[src/rtl/reset_seq_pkg.sv]
// Shared definitions for the reset sequencer: state codes, cause index,
// and parameter helpers.
package reset_seq_pkg;

    typedef logic [1:0] seq_state_t;

    localparam seq_state_t ST_IDLE    = 2'd0;
    localparam seq_state_t ST_ASSERT  = 2'd1;
    localparam seq_state_t ST_RELEASE = 2'd2;

    // The watchdog cause bit sits just above the request source bits.
    function automatic int cause_wdt(input int num_src);
        return num_src;
    endfunction

    function automatic int max3(input int a, input int b, input int c);
        int m;
        m = (a > b) ? a : b;
        return (m > c) ? m : c;
    endfunction

    function automatic bit params_ok(
        input int num_src,
        input int num_dom,
        input int assert_cyc,
        input int stagger_cyc,
        input int wdt_timeout
    );
        return (num_src >= 1) && (num_dom >= 1) &&
               (assert_cyc >= 1) && (stagger_cyc >= 1) &&
               (wdt_timeout >= 1);
    endfunction

endpackage

[src/rtl/reset_seq_wdt.sv]
// Watchdog for the reset sequencer: counts idle cycles without a kick
// and emits a one-cycle expiry request.
module reset_seq_wdt #(
    parameter int TIMEOUT = 1024,
    parameter int CW      = 11
) (
    input  logic clock,
    input  logic resetn,
    input  logic run,
    input  logic kick,
    output logic expire
);

    logic [CW-1:0] cnt;

    assign expire = run && !kick && (cnt == CW'(TIMEOUT - 1));

    // Counter is held at zero outside idle, so entry to idle starts fresh.
    always_ff @(posedge clock or negedge resetn) begin
        if (!resetn) begin
            cnt <= '0;
        end else if (!run || kick || expire) begin
            cnt <= '0;
        end else begin
            cnt <= cnt + CW'(1);
        end
    end

endmodule

[src/rtl/reset_sequencer.sv]
// Staged reset request/release controller with sticky cause reporting.
// Optional watchdog request source enabled by RESET_SEQ_WDT_EN.
module reset_sequencer
    import reset_seq_pkg::*;
#(
    parameter int NUM_SRC        = 2,
    parameter int NUM_DOMAINS    = 3,
    parameter int ASSERT_CYCLES  = 16,
    parameter int STAGGER_CYCLES = 4,
    parameter int WDT_TIMEOUT    = 1024
) (
    input  logic                   clock,
    input  logic                   resetn,
    input  logic [NUM_SRC-1:0]     req,
    input  logic                   cause_clr,
    input  logic                   wdt_kick,
    output logic [NUM_DOMAINS-1:0] rst_out_n,
    output logic                   busy,
    output logic                   done,
    output logic [NUM_SRC:0]       cause
);

    localparam int CW = $clog2(max3(ASSERT_CYCLES, STAGGER_CYCLES,
                                    WDT_TIMEOUT) + 1);
    localparam int DW = (NUM_DOMAINS > 1) ? $clog2(NUM_DOMAINS) : 1;
    localparam int CI = cause_wdt(NUM_SRC);

    localparam logic [CW-1:0] A_LAST = CW'(ASSERT_CYCLES - 1);
    localparam logic [CW-1:0] S_LAST = CW'(STAGGER_CYCLES - 1);
    localparam logic [DW-1:0] D_LAST = DW'(NUM_DOMAINS - 1);

    if (!params_ok(NUM_SRC, NUM_DOMAINS, ASSERT_CYCLES,
                   STAGGER_CYCLES, WDT_TIMEOUT)) begin : g_bad_params
        $error("reset_sequencer: illegal parameter values");
    end

    seq_state_t    state;
    logic [CW-1:0] cnt;
    logic [DW-1:0] dom_idx;
    logic          por_pend;
    logic          wdt_exp;
    logic [NUM_SRC:0] req_bits;
    logic          req_any;

`ifdef RESET_SEQ_WDT_EN
    reset_seq_wdt #(
        .TIMEOUT (WDT_TIMEOUT),
        .CW      (CW)
    ) u_wdt (
        .clock   (clock),
        .resetn  (resetn),
        .run     (state == ST_IDLE),
        .kick    (wdt_kick),
        .expire  (wdt_exp)
    );
`else
    logic unused_wdt_kick;
    assign unused_wdt_kick = wdt_kick;
    assign wdt_exp = 1'b0;
`endif

    // Merge source requests and the watchdog into one cause vector.
    always_comb begin
        req_bits = '0;
        req_bits[NUM_SRC-1:0] = req;
        req_bits[CI] = wdt_exp;
    end

    assign req_any = |req_bits;

    // Sequencer: the first edge out of reset acts like a request so the
    // power-on schedule matches the request schedule.
    always_ff @(posedge clock or negedge resetn) begin
        if (!resetn) begin
            state     <= ST_ASSERT;
            cnt       <= '0;
            dom_idx   <= '0;
            por_pend  <= 1'b1;
            rst_out_n <= '0;
            busy      <= 1'b1;
            done      <= 1'b0;
        end else begin
            done <= 1'b0;
            if (req_any || por_pend) begin
                por_pend  <= 1'b0;
                state     <= ST_ASSERT;
                cnt       <= '0;
                dom_idx   <= '0;
                rst_out_n <= '0;
                busy      <= 1'b1;
            end else begin
                unique case (state)
                    ST_ASSERT: begin
                        if (cnt == A_LAST) begin
                            rst_out_n[0] <= 1'b1;
                            cnt          <= '0;
                            if (NUM_DOMAINS == 1) begin
                                state <= ST_IDLE;
                                busy  <= 1'b0;
                                done  <= 1'b1;
                            end else begin
                                state   <= ST_RELEASE;
                                dom_idx <= DW'(1);
                            end
                        end else begin
                            cnt <= cnt + CW'(1);
                        end
                    end
                    ST_RELEASE: begin
                        if (cnt == S_LAST) begin
                            rst_out_n[dom_idx] <= 1'b1;
                            cnt                <= '0;
                            if (dom_idx == D_LAST) begin
                                state <= ST_IDLE;
                                busy  <= 1'b0;
                                done  <= 1'b1;
                            end else begin
                                dom_idx <= dom_idx + DW'(1);
                            end
                        end else begin
                            cnt <= cnt + CW'(1);
                        end
                    end
                    default: begin
                        cnt <= '0;
                    end
                endcase
            end
        end
    end

    // Sticky cause; a clear coinciding with a request keeps only new bits.
    always_ff @(posedge clock or negedge resetn) begin
        if (!resetn) begin
            cause <= '0;
        end else if (cause_clr) begin
            cause <= req_bits;
        end else begin
            cause <= cause | req_bits;
        end
    end

endmodule
[config.mk]
export PLATFORM = asap7
export DESIGN_NAME = reset_sequencer
export DESIGN_NICKNAME = d
export VERILOG_FILES = /design/src/rtl/reset_seq_pkg.sv /design/src/rtl/reset_seq_wdt.sv /design/src/rtl/reset_sequencer.sv
export SDC_FILE = /design/constraint.sdc
export NUM_CORES = 1
export LEC_CHECK = 0
export BUFFER_PORTS_ARGS = -buffer_cell BUFx2_ASAP7_75t_R
export CORE_MARGIN = 1
export CORE_UTILIZATION = 55
export CORNER = BC
export CTS_CLUSTER_DIAMETER = 20
export DETAILED_ROUTE_END_ITERATION = 10
export PLACE_DENSITY = 0.77
export SYNTH_ARGS = -nofsm -noshare
export SYNTH_HDL_FRONTEND = slang
export SYNTH_SLANG_ARGS = --single-unit
[constraint.sdc]
# times in ps, capacitances in fF
create_clock -name clock -period 286 [get_ports clock]
set_input_delay 42.9 -clock clock [delete_from_list [all_inputs] [get_ports clock]]
set_output_delay 42.9 -clock clock [all_outputs]
set_load 5 [all_outputs]
# --- Word level (Yosys, flattened, before mapping) ---
# Cells that the tools add are included.
# Widths: inputs -> output; s select.
word_totals:
  reg_bits: 24
  output_inout_bits: 8
  wordCells: 66
  input_bits: 6
classes:
  eq_ne: 9
  muxes: 30
  magnitude_cmp: 2
  add_sub_neg: 2
  n_reduce_logical: 12
  bitwise_logic: 2
ops:
  columns: ["op", "n"]
  rows:
  - ["$mux 11", 3]
  - ["$pmux 11 s2", 1]
  - ["$mux 2", 9]
  - ["$ne 3x3->1 const B", 4]
  - ["$add 11x1->11 const B", 1]
  - ["$eq 11x2->1 const B", 1]
  - ["$eq 11x4->1 const B", 1]
  - ["$mux 1", 10]
  - ["$mux 3", 3]
  - ["$pmux 2 s2", 2]
  - ["$reduce_and 4->1", 2]
  - ["$reduce_and 3->1", 2]
  - ["$reduce_bool 2->1", 3]
  - ["$eq 2x2->1 const B", 2]
  - ["$lt 2x3->1 const B", 1]
  - ["$or 3x2->3", 1]
  - ["$or 3x3->3", 1]
  - ["$reduce_bool 3->1", 1]
  - ["$add 2x1->2 const B", 1]
  - ["$demux 1 s2", 1]
  - ["$eq 2x1->1 const B", 1]
  - ["$ge 2x1->1 const B", 1]
  - ["$pmux 1 s2", 1]
  - ["$reduce_and 2->1", 1]
  - ["3 further kinds", 3]

# --- Logic depth before layout (Yosys ltp) ---
# Gate-level depths: netlist of the first run.
logic_depth:
  word_depth: 8
  depth_mapped: 8
  depth_no_buf: 5

# --- Worst setup path after synthesis of the first run ---
# No wires, ideal clock.
synth_path:
  kind: "register to register"
  from: "reg cnt[1]"
  to: "reg cnt[10]"
  path_buffers: 2
  required_time_ps: 271.4
  stages_incl_launch_ff: 8
  slack_ps: 65.3
  setup_time_ps: 14.6
  period_less_slack_ps: 220.7
  arrival_ps: 206.2
  path_cell_list: "DFFASRHQNx1 -> BUFx3 -> OR4x1 -> BUFx3 -> OR5x1 -> OR3x1 -> XOR2x2 -> AND2x4"
synth_between:
  elab_chain_cells: 4
  elab_cells_between_ends: 7
  classes_between: "add/sub: 1; eq/ne: 2; mux: 4"
synth_rtl:
  columns: ["item", "line_no", "source"]
  rows:
  - ["start: declaration", "reset_sequencer.sv:38", "logic [CW-1:0] cnt;"]
  - ["start signal: assignment", "reset_sequencer.sv:106", "cnt <= cnt + CW'(1);"]
  - ["start signal: assignment", "reset_sequencer.sv:121", "cnt <= cnt + CW'(1);"]
  - ["$add 11x1->11 (tied with other cells)", "reset_sequencer.sv:106, reset_sequencer.sv:121", null]
  - ["$mux 11 (on tied branches)", "reset_sequencer.sv:110, reset_sequencer.sv:94", null]
  - ["$pmux 11 s2 *", "reset_sequencer.sv:92", "unique case (state)"]
  - ["$mux 11 *", "reset_sequencer.sv:84", "if (req_any || por_pend) begin"]
# Every way passes the cells marked *; elsewhere a longest branch is shown, timed or not.
# A chain may end at the register's enable or synchronous reset.

# --- Worst setup path in the final report of the first run ---
layout_path:
  from: "reg cnt[0]"
  to: "reg cnt[10]"
# The elaborated chain is that of the path after synthesis.

==> flow_metrics.py, run 1 <==
metrics = {
    "clock_network": {
        "cts_tree": "done",
        "cts_setup_buffers": 0,
        "cts_resized": 0,
        "cts_max_path_buffers": 2,
        "cts.sinks": 23,
        "clk_pin_slew_ps": 25,
        "cts_buffers": 3,
        "ctsRootBufferMaster": "BUFx2",
        "cts_max_level": 1,
        "insertion_delay_ps": 35,
        "ctsHoldBuffers": 0,
    },
    "cells_and_area": {
        "regArea_um2": 8.719,
        "diodes": 0,
        "multi_input_area_um2": 6.765,
        "areaGrowthSynthToFinish_pct": 15.74,
        "final_cells": 180,
        "layout.nets": 147,
        "final_cell_area_um2": 19.41,
        "drive_above_1_share_pct": 20.71,
        "fillers": 175,
    },
    "power": {
        "ir_drop_uv": 3227,
        "p_leak_nw": 8.246,
        "power_density_mw_per_mm2": 7528,
        "total_power_mw": 0.1461,
    },
    "floorplan": {
        "coreArea_um2": 29.45,
        "die_width_um": 7.521,
        "ios": 14,
        "dieArea_um2": 56.57,
        "die_h_um": 7.521,
        "rows": 20,
        "start_util_pct": 56.93,
    },
    "critical_path": {
        "worst-path-stages": 5,
        "reg2reg_depth": 5,
        "crit_buf_inv": 0,
        "rr_endpoint": "cnt[10]$_DFF_PN0_",
        "startpoint_type": "flop",
        "critical_path_class": "reg2reg",
        "worst_path_largest_cell_delay_ps": 64,
        "required_ps": 309,
        "r2r-start": "cnt[0]$_DFF_PN0_",
        "critical_path_arrival_ps": 263,
        "rrSetupSlack_ps": 46,
        "path_cells": "OR4x1 -> OR5x1 -> OR3x1 -> XOR2x2 -> AND2x4",
        "cp-endpoint": "cnt[10]$_DFF_PN0_",
        "cp_slowest_cell": "DFFASRHQNx1",
        "cp_max_fo": 7,
        "worstSetupStartpoint": "cnt[0]$_DFF_PN0_",
        "cp-end-kind": "flop",
        "critical-path-top-delay-family": "simple AND/OR/NAND/NOR gates",
    },
    "timing": {
        "fin_crit_ps": 240.1,
        "hold_viol_final": 0,
        "fin_worst_skew_ps": 3.063,
        "worst_pin_slew_ps": 75.76,
        "setup_violations": 0,
        "slew-limit-headroom_pct": 76.33,
        "setup_tns_ps": 0,
        "maxSlewViolCount": 0,
        "max_freq_mhz": 4165,
        "hold-worst-slack_ps": 13.15,
        "period_share_pct": 83.96,
        "rsz0062_at_grt": "false",
    },
    "placement": {
        "dpl_cell_area_um2": 19.11,
        "dp_hpwl_um": 179.1,
        "place.gp.congestion": 0.4760,
        "place_inst": 176,
        "io_buffer_count": 11,
    },
    "job": {
        "maxCapViolCount": 0,
    },
    "route": {
        "drt_wl_total_um": 229,
        "drc": 0,
        "num_vias": 1043,
        "wl_per_cell_um": 1.272,
        "drt_iter0_drc": 31,
        "ant_nets": 0,
        "first_pass_iters": 2,
        "avgViaCountPerCell": 5.794,
    },
    "logic_synthesis": {
        "ys_ff_latch": 23,
        "synth_area_um2": 16.77,
        "yosysWarningCount": 1,
        "syn_area_per_cell_um2": 0.1524,
        "synth.area.top_cells": "DFFASRHQNx1, XOR2x2, AND3x1",
        "yosysTopAreaCell": "DFFASRHQNx1",
        "synth_top_area_share_pct": 52.00,
        "syn_inst": 110,
        "ys_seq_area_share_pct": 52.00,
        "ys_types": 26,
    },
    "global_route": {
        "gr-usage-all-layers_pct": 5.358,
        "grt_overflow": 0,
        "grt_max_degree": 24,
        "grt_pass1_wl_um": 399,
        "grt_pass1_vias": 938,
    },
    "worst_hold_path": {
        "hold_path.class": "in2reg",
    },
    "status": {
        "outcome": "finished, final reports clean",
    },
}
cells by family after synthesis:
logic type	share of synthesized area [%]
other	0.5217
AOI/OAI and AO/OA	12.87
buffers and inverters	7.130
DFF	52.00
and+or+nand+nor	22.70
xor gates and xnor gates	4.783
worst min path at each step:
stage	from	depth (start not counted)	slack, ps	to
detailed placement	cause[1]$_DFF_PN0_	1	39	cause[1]$_DFF_PN0_
finish	cause_clr	2	13	cause[0]$_DFF_PN0_
global placement	cause[1]$_DFF_PN0_	1	38	cause[1]$_DFF_PN0_
global route	cause_clr	2	11	cause[0]$_DFF_PN0_
CTS	cause_clr	2	13	cause[0]$_DFF_PN0_
floorplan	resetn	0	17	busy$_DFFE_PN1P_
metrics by stage:
step                util, %  worst slack [ps]
floorplan                 -             65.28
detailed placement    64.90             48.54
CTS                   65.89             45.42
global placement      64.90             52.67
finish                65.89             45.89
global route          65.89             39.27
synthesized netlist by cell type:
cell type	instances
DFFASRHQNx1	23
INVx1	13
AND3x1	9
NAND2x1	8
AND2x2	6
AO21x1	5
BUFx2	5
OAI21x1	5
OR3x1	5
XOR2x2	5
AND5x1	3
AOI21x1	3
BUFx3	3
OAI22x1	3
NOR2x1	2
OR5x1	2
AND2x4	1
AND4x1	1
AO22x1	1
AO32x1	1
NOR3x1	1
OA21x2	1
OR2x2	1
OR4x1	1
TIEHIx1	1
TIELOx1	1
routing by layer:
| layer | wire length, µm | GRT usage [%] |
|---|---|---|
| M5 | 12 | 3.010 |
| M2 | 86 | 12.16 |
| M7 | 0 | 0 |
| M6 | 0 | 0 |
| M4 | 14 | 1.222 |
| M3 | 115 | 10.16 |
flip-flops by register name, summed over array words and instances, names as in the netlist:
| name | count |
|---|---|
| busy | 1 |
| cause | 2 |
| cnt | 11 |
| dom_idx | 2 |
| done | 1 |
| por_pend | 1 |
| rst_out_n | 3 |
| state | 2 |
power by group:
part / switching (mW) / internal [mW]
Sequential: 0.00208 / 0.0758
Clock: 0.0338 / 0.0188
Combinational: 0.0116 / 0.00400
area by class of cell:
cell class | count | share of cell area [%]
Sequential cell | 23 | 44.93
Multi-Input combinational cell | 64 | 34.86
Tap cell | 40 | 6.011
Tie cell | 25 | 5.635
Timing Repair Buffer | 11 | 4.132
Inverter | 13 | 2.930
Clock buffer | 4 | 1.503
cells in the final DEF (no fill, tap or decap), drive strengths merged:
cell and instances:
INV 13, OR2 1, OR3 5, AO32 1, NAND2 8, NOR3 1
OA21 1, AND5 3, AOI21 3, AO22 1, AND4 1, DFFASRHQN 23
OAI22 3, NOR2 2, TIELO 2, BUF 15, OAI21 5, XOR2 5
OR4 1, AND2 7, TIEHI 23, AND3 9, OR5 2, AO21 5
No activity file was read; power rests on OpenSTA's default activity.
==> run 2, diff against run 1 <==
==> constraint.sdc (replaced) <==
# times in ps, capacitances in fF
create_clock -name clock -period 250 [get_ports clock]
set_input_delay 37.5 -clock clock [delete_from_list [all_inputs] [get_ports clock]]
set_output_delay 37.5 -clock clock [all_outputs]
set_load 5 [all_outputs]
==> run 2 against run 1 <==
Compared with the run above:
- routed wire length up 7.4%
- worst setup slack worse by 11 ps
- critical endpoint unchanged
- hold slack worse by 7.0 ps
- die area unchanged
- clock power up 61%
- first-iteration DRC count unchanged
- final area up 2.2%
==> flow_metrics.py, run 2 (synthesized netlist as in run 1, its figures left out) <==
metrics = {
    "route": {
        "drc": 0,
        "drt_wl_total_um": 246,
        "ant_nets": 0,
        "route.m4.wl_um": 19,
        "wl_per_cell_um": 1.344,
        "first_pass_iters": 3,
        "num_vias": 1075,
        "routed-wl-m3_um": 131,
        "drt_iter0_drc": 31,
        "avgViaCountPerCell": 5.874,
        "drt-m2-wl_um": 84,
    },
    "timing": {
        "setup_violations": 0,
        "maxSlewViolCount": 0,
        "fin_worst_skew_ps": 3.111,
        "hold_viol_final": 0,
        "max_freq_mhz": 4653,
        "fin_crit_ps": 214.9,
        "setup_tns_ps": 0,
        "worst_pin_slew_ps": 74.40,
        "setup_ws_ps": 35.06,
        "period_share_pct": 85.97,
        "slew-limit-headroom_pct": 76.75,
        "rsz0062_at_grt": "false",
    },
    "power": {
        "power_density_mw_per_mm2": 9697,
        "pwr-share-seq_pct": 46.0,
        "power_frac_clock_pct": 44.1,
        "p_leak_nw": 8.865,
        "p_comb_share_pct": 9.9,
        "total_power_mw": 0.1923,
        "p_sw_mw": 0.05712,
        "intPower_mw": 0.1351,
        "ir_drop_uv": 5201,
        "p_sw_share_pct": 29.71,
    },
    "status": {
        "outcome": "finished, final reports clean",
    },
    "placement": {
        "io_buffer_count": 11,
        "dpl_cell_area_um2": 19.38,
        "dp_hpwl_um": 192.2,
        "pre_cts_ws_ps": 40.52,
        "place.gp.congestion": 0.4743,
    },
    "critical_path": {
        "worst_path_largest_cell_delay_ps": 57,
        "startpoint_type": "flop",
        "cp-end-kind": "flop",
        "critical-path-top-delay-family": "simple AND/OR/NAND/NOR gates",
        "path_cells": "OR4x1 -> OR5x1 -> OR3x1 -> XOR2x2 -> AND2x4",
        "required_ps": 273,
        "cp_max_fo": 4,
        "crit_buf_inv": 0,
        "critical_path_class": "reg2reg",
        "critical_path_arrival_ps": 238,
        "cp_slowest_cell": "DFFASRHQNx1",
    },
    "clock_network": {
        "ctsRootBufferMaster": "BUFx2",
        "cts_buffers": 3,
        "cts_resized": 0,
        "ctsHoldBuffers": 0,
        "cts_setup_buffers": 0,
        "cts_tree": "done",
        "cts_max_level": 1,
        "clk_pin_slew_ps": 29,
        "insertion_delay_ps": 36,
        "cts.sinks": 23,
        "cts_max_path_buffers": 2,
    },
    "cells_and_area": {
        "final_cell_area_um2": 19.83,
        "areaGrowthSynthToFinish_pct": 18.26,
        "final_core_util_pct": 67.33,
        "regMostFlops": "cnt",
        "layout.nets": 150,
        "largest_reg_flops": 11,
        "layout_common_cells": "DFFASRHQNx1, TIEHIx1, BUFx2, INVx1, AND3x1",
        "largestRegisters": "cnt x11, rst_out_n x3",
        "diodes": 0,
        "drive_above_1_share_pct": 22.38,
        "fillers": 177,
    },
    "job": {
        "maxCapViolCount": 0,
    },
    "global_route": {
        "grt_pass1_wl_um": 435,
        "grt_overflow": 0,
        "grt_pass1_vias": 1021,
        "grt_max_degree": 24,
        "gr-usage-all-layers_pct": 5.762,
    },
    "floorplan": {
        "rows": 20,
        "coreArea_um2": 29.45,
        "die_h_um": 7.521,
        "die_width_um": 7.521,
        "ios": 14,
        "start_util_pct": 56.93,
        "dieArea_um2": 56.57,
    },
    "worst_hold_path": {
        "hold_path.class": "in2reg",
    },
}
run 2: metal layers:
layer  GRT usage [%]  up-vias  share of wire [%]
M6                 0        0                  0
M2             12.57      596                 34
M5             2.643        0                4.1
M4             1.294       12                7.7
M3             11.80       61                 53
M7                 0        -                  0
M1                 -      406                  -
run 2: area by class of cell:
cell class                      count  area, µm²  share of cell area [%]
Tie cell                           25      1.094                   5.515
Timing Repair Buffer               14      1.064                   5.368
Clock buffer                        4     0.4520                   2.279
Tap cell                           40      1.166                   5.882
Sequential cell                    23      8.719                   43.97
Inverter                           13     0.5686                   2.868
Multi-Input combinational cell     64      6.765                   34.12
run 2: worst paths after layout:
kind	startpoint	endpoint	slack [ps]	cells past startpoint
worst max-delay path	cnt[2]$_DFF_PN0_	cnt[10]$_DFF_PN0_	35	5
worst min-delay path	cause_clr	cause[0]$_DFF_PN0_	6	2
worst max register to register	cnt[2]$_DFF_PN0_	cnt[10]$_DFF_PN0_	35	5
worst min register to register	cause[1]$_DFF_PN0_	cause[1]$_DFF_PN0_	39	1
max in group asynchronous	resetn	state[0]$_DFFE_PN1P_	203	1
min in group asynchronous	resetn	state[1]$_DFFE_PN0P_	8	1
run 2: power by group through the flow:
| stage | logic [mW] | registers [mW] | clock network [mW] |
|---|---|---|---|
| 3_5_place_dp | 0.0190 | 0.0913 | 0 |
| 6_report | 0.0190 | 0.0885 | 0.0848 |
| 5_1_grt | 0.0202 | 0.0886 | 0.0894 |
| 3_3_place_gp | 0.0186 | 0.0913 | 0 |
| 2_1_floorplan | 0.0141 | 0.0906 | 0 |
| 4_1_cts | 0.0190 | 0.0885 | 0.0862 |
run 2: per-stage QoR:
| step | std cells | hold slack [ps] |
|---|---|---|
| floorplan | 133 | 11.71 |
| global placement | 179 | 37.74 |
| CTS | 183 | 5.591 |
| global route | 183 | 4.183 |
| detailed placement | 179 | 38.18 |
| finish | 183 | 6.114 |
==> run 3, diff against run 2 <==
--- a/config.mk
+++ b/config.mk
@@ -11,7 +11,7 @@
 export CORNER = BC
 export CTS_CLUSTER_DIAMETER = 20
 export DETAILED_ROUTE_END_ITERATION = 10
-export PLACE_DENSITY = 0.77
+export PLACE_DENSITY = 0.88
 export SYNTH_ARGS = -nofsm -noshare
 export SYNTH_HDL_FRONTEND = slang
 export SYNTH_SLANG_ARGS = --single-unit
==> constraint.sdc (replaced) <==
# times in ps, capacitances in fF
create_clock -name clock -period 270 [get_ports clock]
set_input_delay 40.5 -clock clock [delete_from_list [all_inputs] [get_ports clock]]
set_output_delay 40.5 -clock clock [all_outputs]
set_load 5 [all_outputs]
==> run 3 against run 2 <==
Compared with the run above:
- critical path type unchanged
- clock-buffer cell count stayed put
- non-clock buffer count decreased by 1
- hold slack improved by 3.1 ps
- largest power group unchanged
- routed wire length is 1.6% lower
- clock power fell by 7.7%
- global-route usage shrank 0.25 points
- register-to-register slack better by 16 ps
- final cell count shrank 0.55%
==> flow_metrics.py, run 3 (synthesized netlist as in run 1, its figures left out) <==
metrics = {
    "route": {
        "drc": 0,
        "drt_iter0_drc": 23,
        "num_vias": 1059,
        "first_pass_iters": 2,
        "ant_nets": 0,
        "avgViaCountPerCell": 5.819,
        "drt_wl_total_um": 242,
        "wl_per_cell_um": 1.330,
    },
    "clock_network": {
        "cts_tree": "done",
        "clk_pin_slew_ps": 28,
        "cts_max_level": 1,
        "cts.sinks": 23,
        "insertion_delay_ps": 36,
        "ctsHoldBuffers": 0,
        "cts_resized": 0,
        "ctsRootBufferMaster": "BUFx2",
        "cts_max_path_buffers": 2,
        "cts_setup_buffers": 0,
        "cts_buffers": 3,
    },
    "cells_and_area": {
        "largestRegisters": "cnt x11, rst_out_n x3",
        "drive_above_1_share_pct": 21.83,
        "final_core_util_pct": 67.03,
        "layout.nets": 149,
        "areaGrowthSynthToFinish_pct": 17.74,
        "regMostFlops": "cnt",
        "fillers": 154,
        "final_cells": 182,
        "largest_reg_flops": 11,
        "diodes": 0,
        "final_cell_area_um2": 19.74,
        "layout_common_cells": "DFFASRHQNx1, TIEHIx1, BUFx2, INVx1, AND3x1",
    },
    "timing": {
        "maxSlewViolCount": 0,
        "worst_pin_slew_ps": 76.93,
        "setup_tns_ps": 0,
        "slew-limit-headroom_pct": 75.96,
        "max_freq_mhz": 4563,
        "setup_violations": 0,
        "fin_crit_ps": 219.1,
        "period_share_pct": 81.16,
        "rsz0062_at_grt": "false",
        "fin_worst_skew_ps": 3.412,
        "hold_viol_final": 0,
    },
    "global_route": {
        "grt_overflow": 0,
        "gr-usage-all-layers_pct": 5.510,
        "grt_max_degree": 24,
        "grt_pass1_vias": 1002,
        "grt_pass1_wl_um": 418,
    },
    "power": {
        "power_density_mw_per_mm2": 9009,
        "p_leak_nw": 8.713,
        "ir_drop_uv": 4579,
    },
    "placement": {
        "place_inst": 178,
        "place.gp.congestion": 0.4734,
        "dp_hpwl_um": 191.2,
        "dpl_cell_area_um2": 19.29,
        "io_buffer_count": 11,
    },
    "floorplan": {
        "dieArea_um2": 56.57,
        "start_util_pct": 56.93,
        "die_width_um": 7.521,
        "rows": 20,
        "die_h_um": 7.521,
        "coreArea_um2": 29.45,
        "ios": 14,
    },
    "status": {
        "outcome": "finished, final reports clean",
    },
    "critical_path": {
        "startpoint_type": "flop",
        "cp_max_fo": 6,
        "rrSetupSlack_ps": 51,
        "cp-end-kind": "flop",
        "reg2reg_depth": 5,
        "critical_path_class": "reg2reg",
        "rr_endpoint": "cnt[10]$_DFF_PN0_",
        "critical_path_arrival_ps": 243,
        "required_ps": 294,
        "cp-endpoint": "cnt[10]$_DFF_PN0_",
        "r2r-start": "cnt[1]$_DFF_PN0_",
        "worstSetupStartpoint": "cnt[1]$_DFF_PN0_",
    },
    "worst_hold_path": {
        "hold_path.class": "in2reg",
    },
    "job": {
        "maxCapViolCount": 0,
    },
}
-- run 3: changes by cell type in the layout (fill, tap and decap cells not counted), sizes merged --
cell / previous run / this run
BUF: 18 / 17
-- run 3: per-layer routing --
layer | vias up | GRT usage, % | routed length (µm)
M1 | 404 | - | -
M2 | 583 | 11.49 | 82
M3 | 58 | 11.75 | 133
M4 | 14 | 1.222 | 15
M5 | 0 | 2.496 | 11
M6 | 0 | 0 | 0
M7 | - | 0 | 0
-- run 3: report_power, final --
part / internal [mW] / switching (mW)
Combinational: 0.00452 / 0.0129
Sequential: 0.0803 / 0.00176
Clock: 0.0403 / 0.0381
Total: 0.125 / 0.0528
-- run 3: through the flow --
| stage | total power, mW | setup slack [ps] | hold slack (ps) |
|---|---|---|---|
| CTS | 0.1793 | 49.73 | 8.917 |
| global route | 0.1836 | 46.98 | 7.751 |
| floorplan | 0.09701 | 49.28 | 14.71 |
| global placement | 0.1017 | 55.46 | 37.73 |
| finish | 0.1778 | 50.87 | 9.189 |
| detailed placement | 0.1020 | 54.29 | 38.56 |
-- run 3: how the worst min path moves through the flow --
stage	startpoint	to	slack, ps	cells after the start
6_report	cause_clr	cause[1]$_DFF_PN0_	9	2
5_1_grt	cause_clr	cause[0]$_DFF_PN0_	8	2
4_1_cts	cause_clr	cause[0]$_DFF_PN0_	9	2
3_5_place_dp	cause[1]$_DFF_PN0_	cause[1]$_DFF_PN0_	39	1
3_3_place_gp	cause[1]$_DFF_PN0_	cause[1]$_DFF_PN0_	38	1
2_1_floorplan	resetn	busy$_DFFE_PN1P_	15	0
-- run 3: final cells by class --
| cell class | instances | area (µm²) | share of cell area [%] |
|---|---|---|---|
| inverters | 13 | 0.5686 | 2.880 |
| clock buffers | 4 | 0.4520 | 2.290 |
| well taps | 40 | 1.166 | 5.908 |
| flip-flops and latches | 23 | 8.719 | 44.17 |
| multi-input cells | 64 | 6.765 | 34.27 |
| tie cells | 25 | 1.094 | 5.539 |
| repair buffers | 13 | 0.9769 | 4.948 |
-- run 3: worst max-delay path, cell delays in order (launching register included) --
cell         delay [ps]
DFFASRHQNx1          62
OR4x1                33
OR5x1                44
OR3x1                27
XOR2x2               26
AND2x4               13
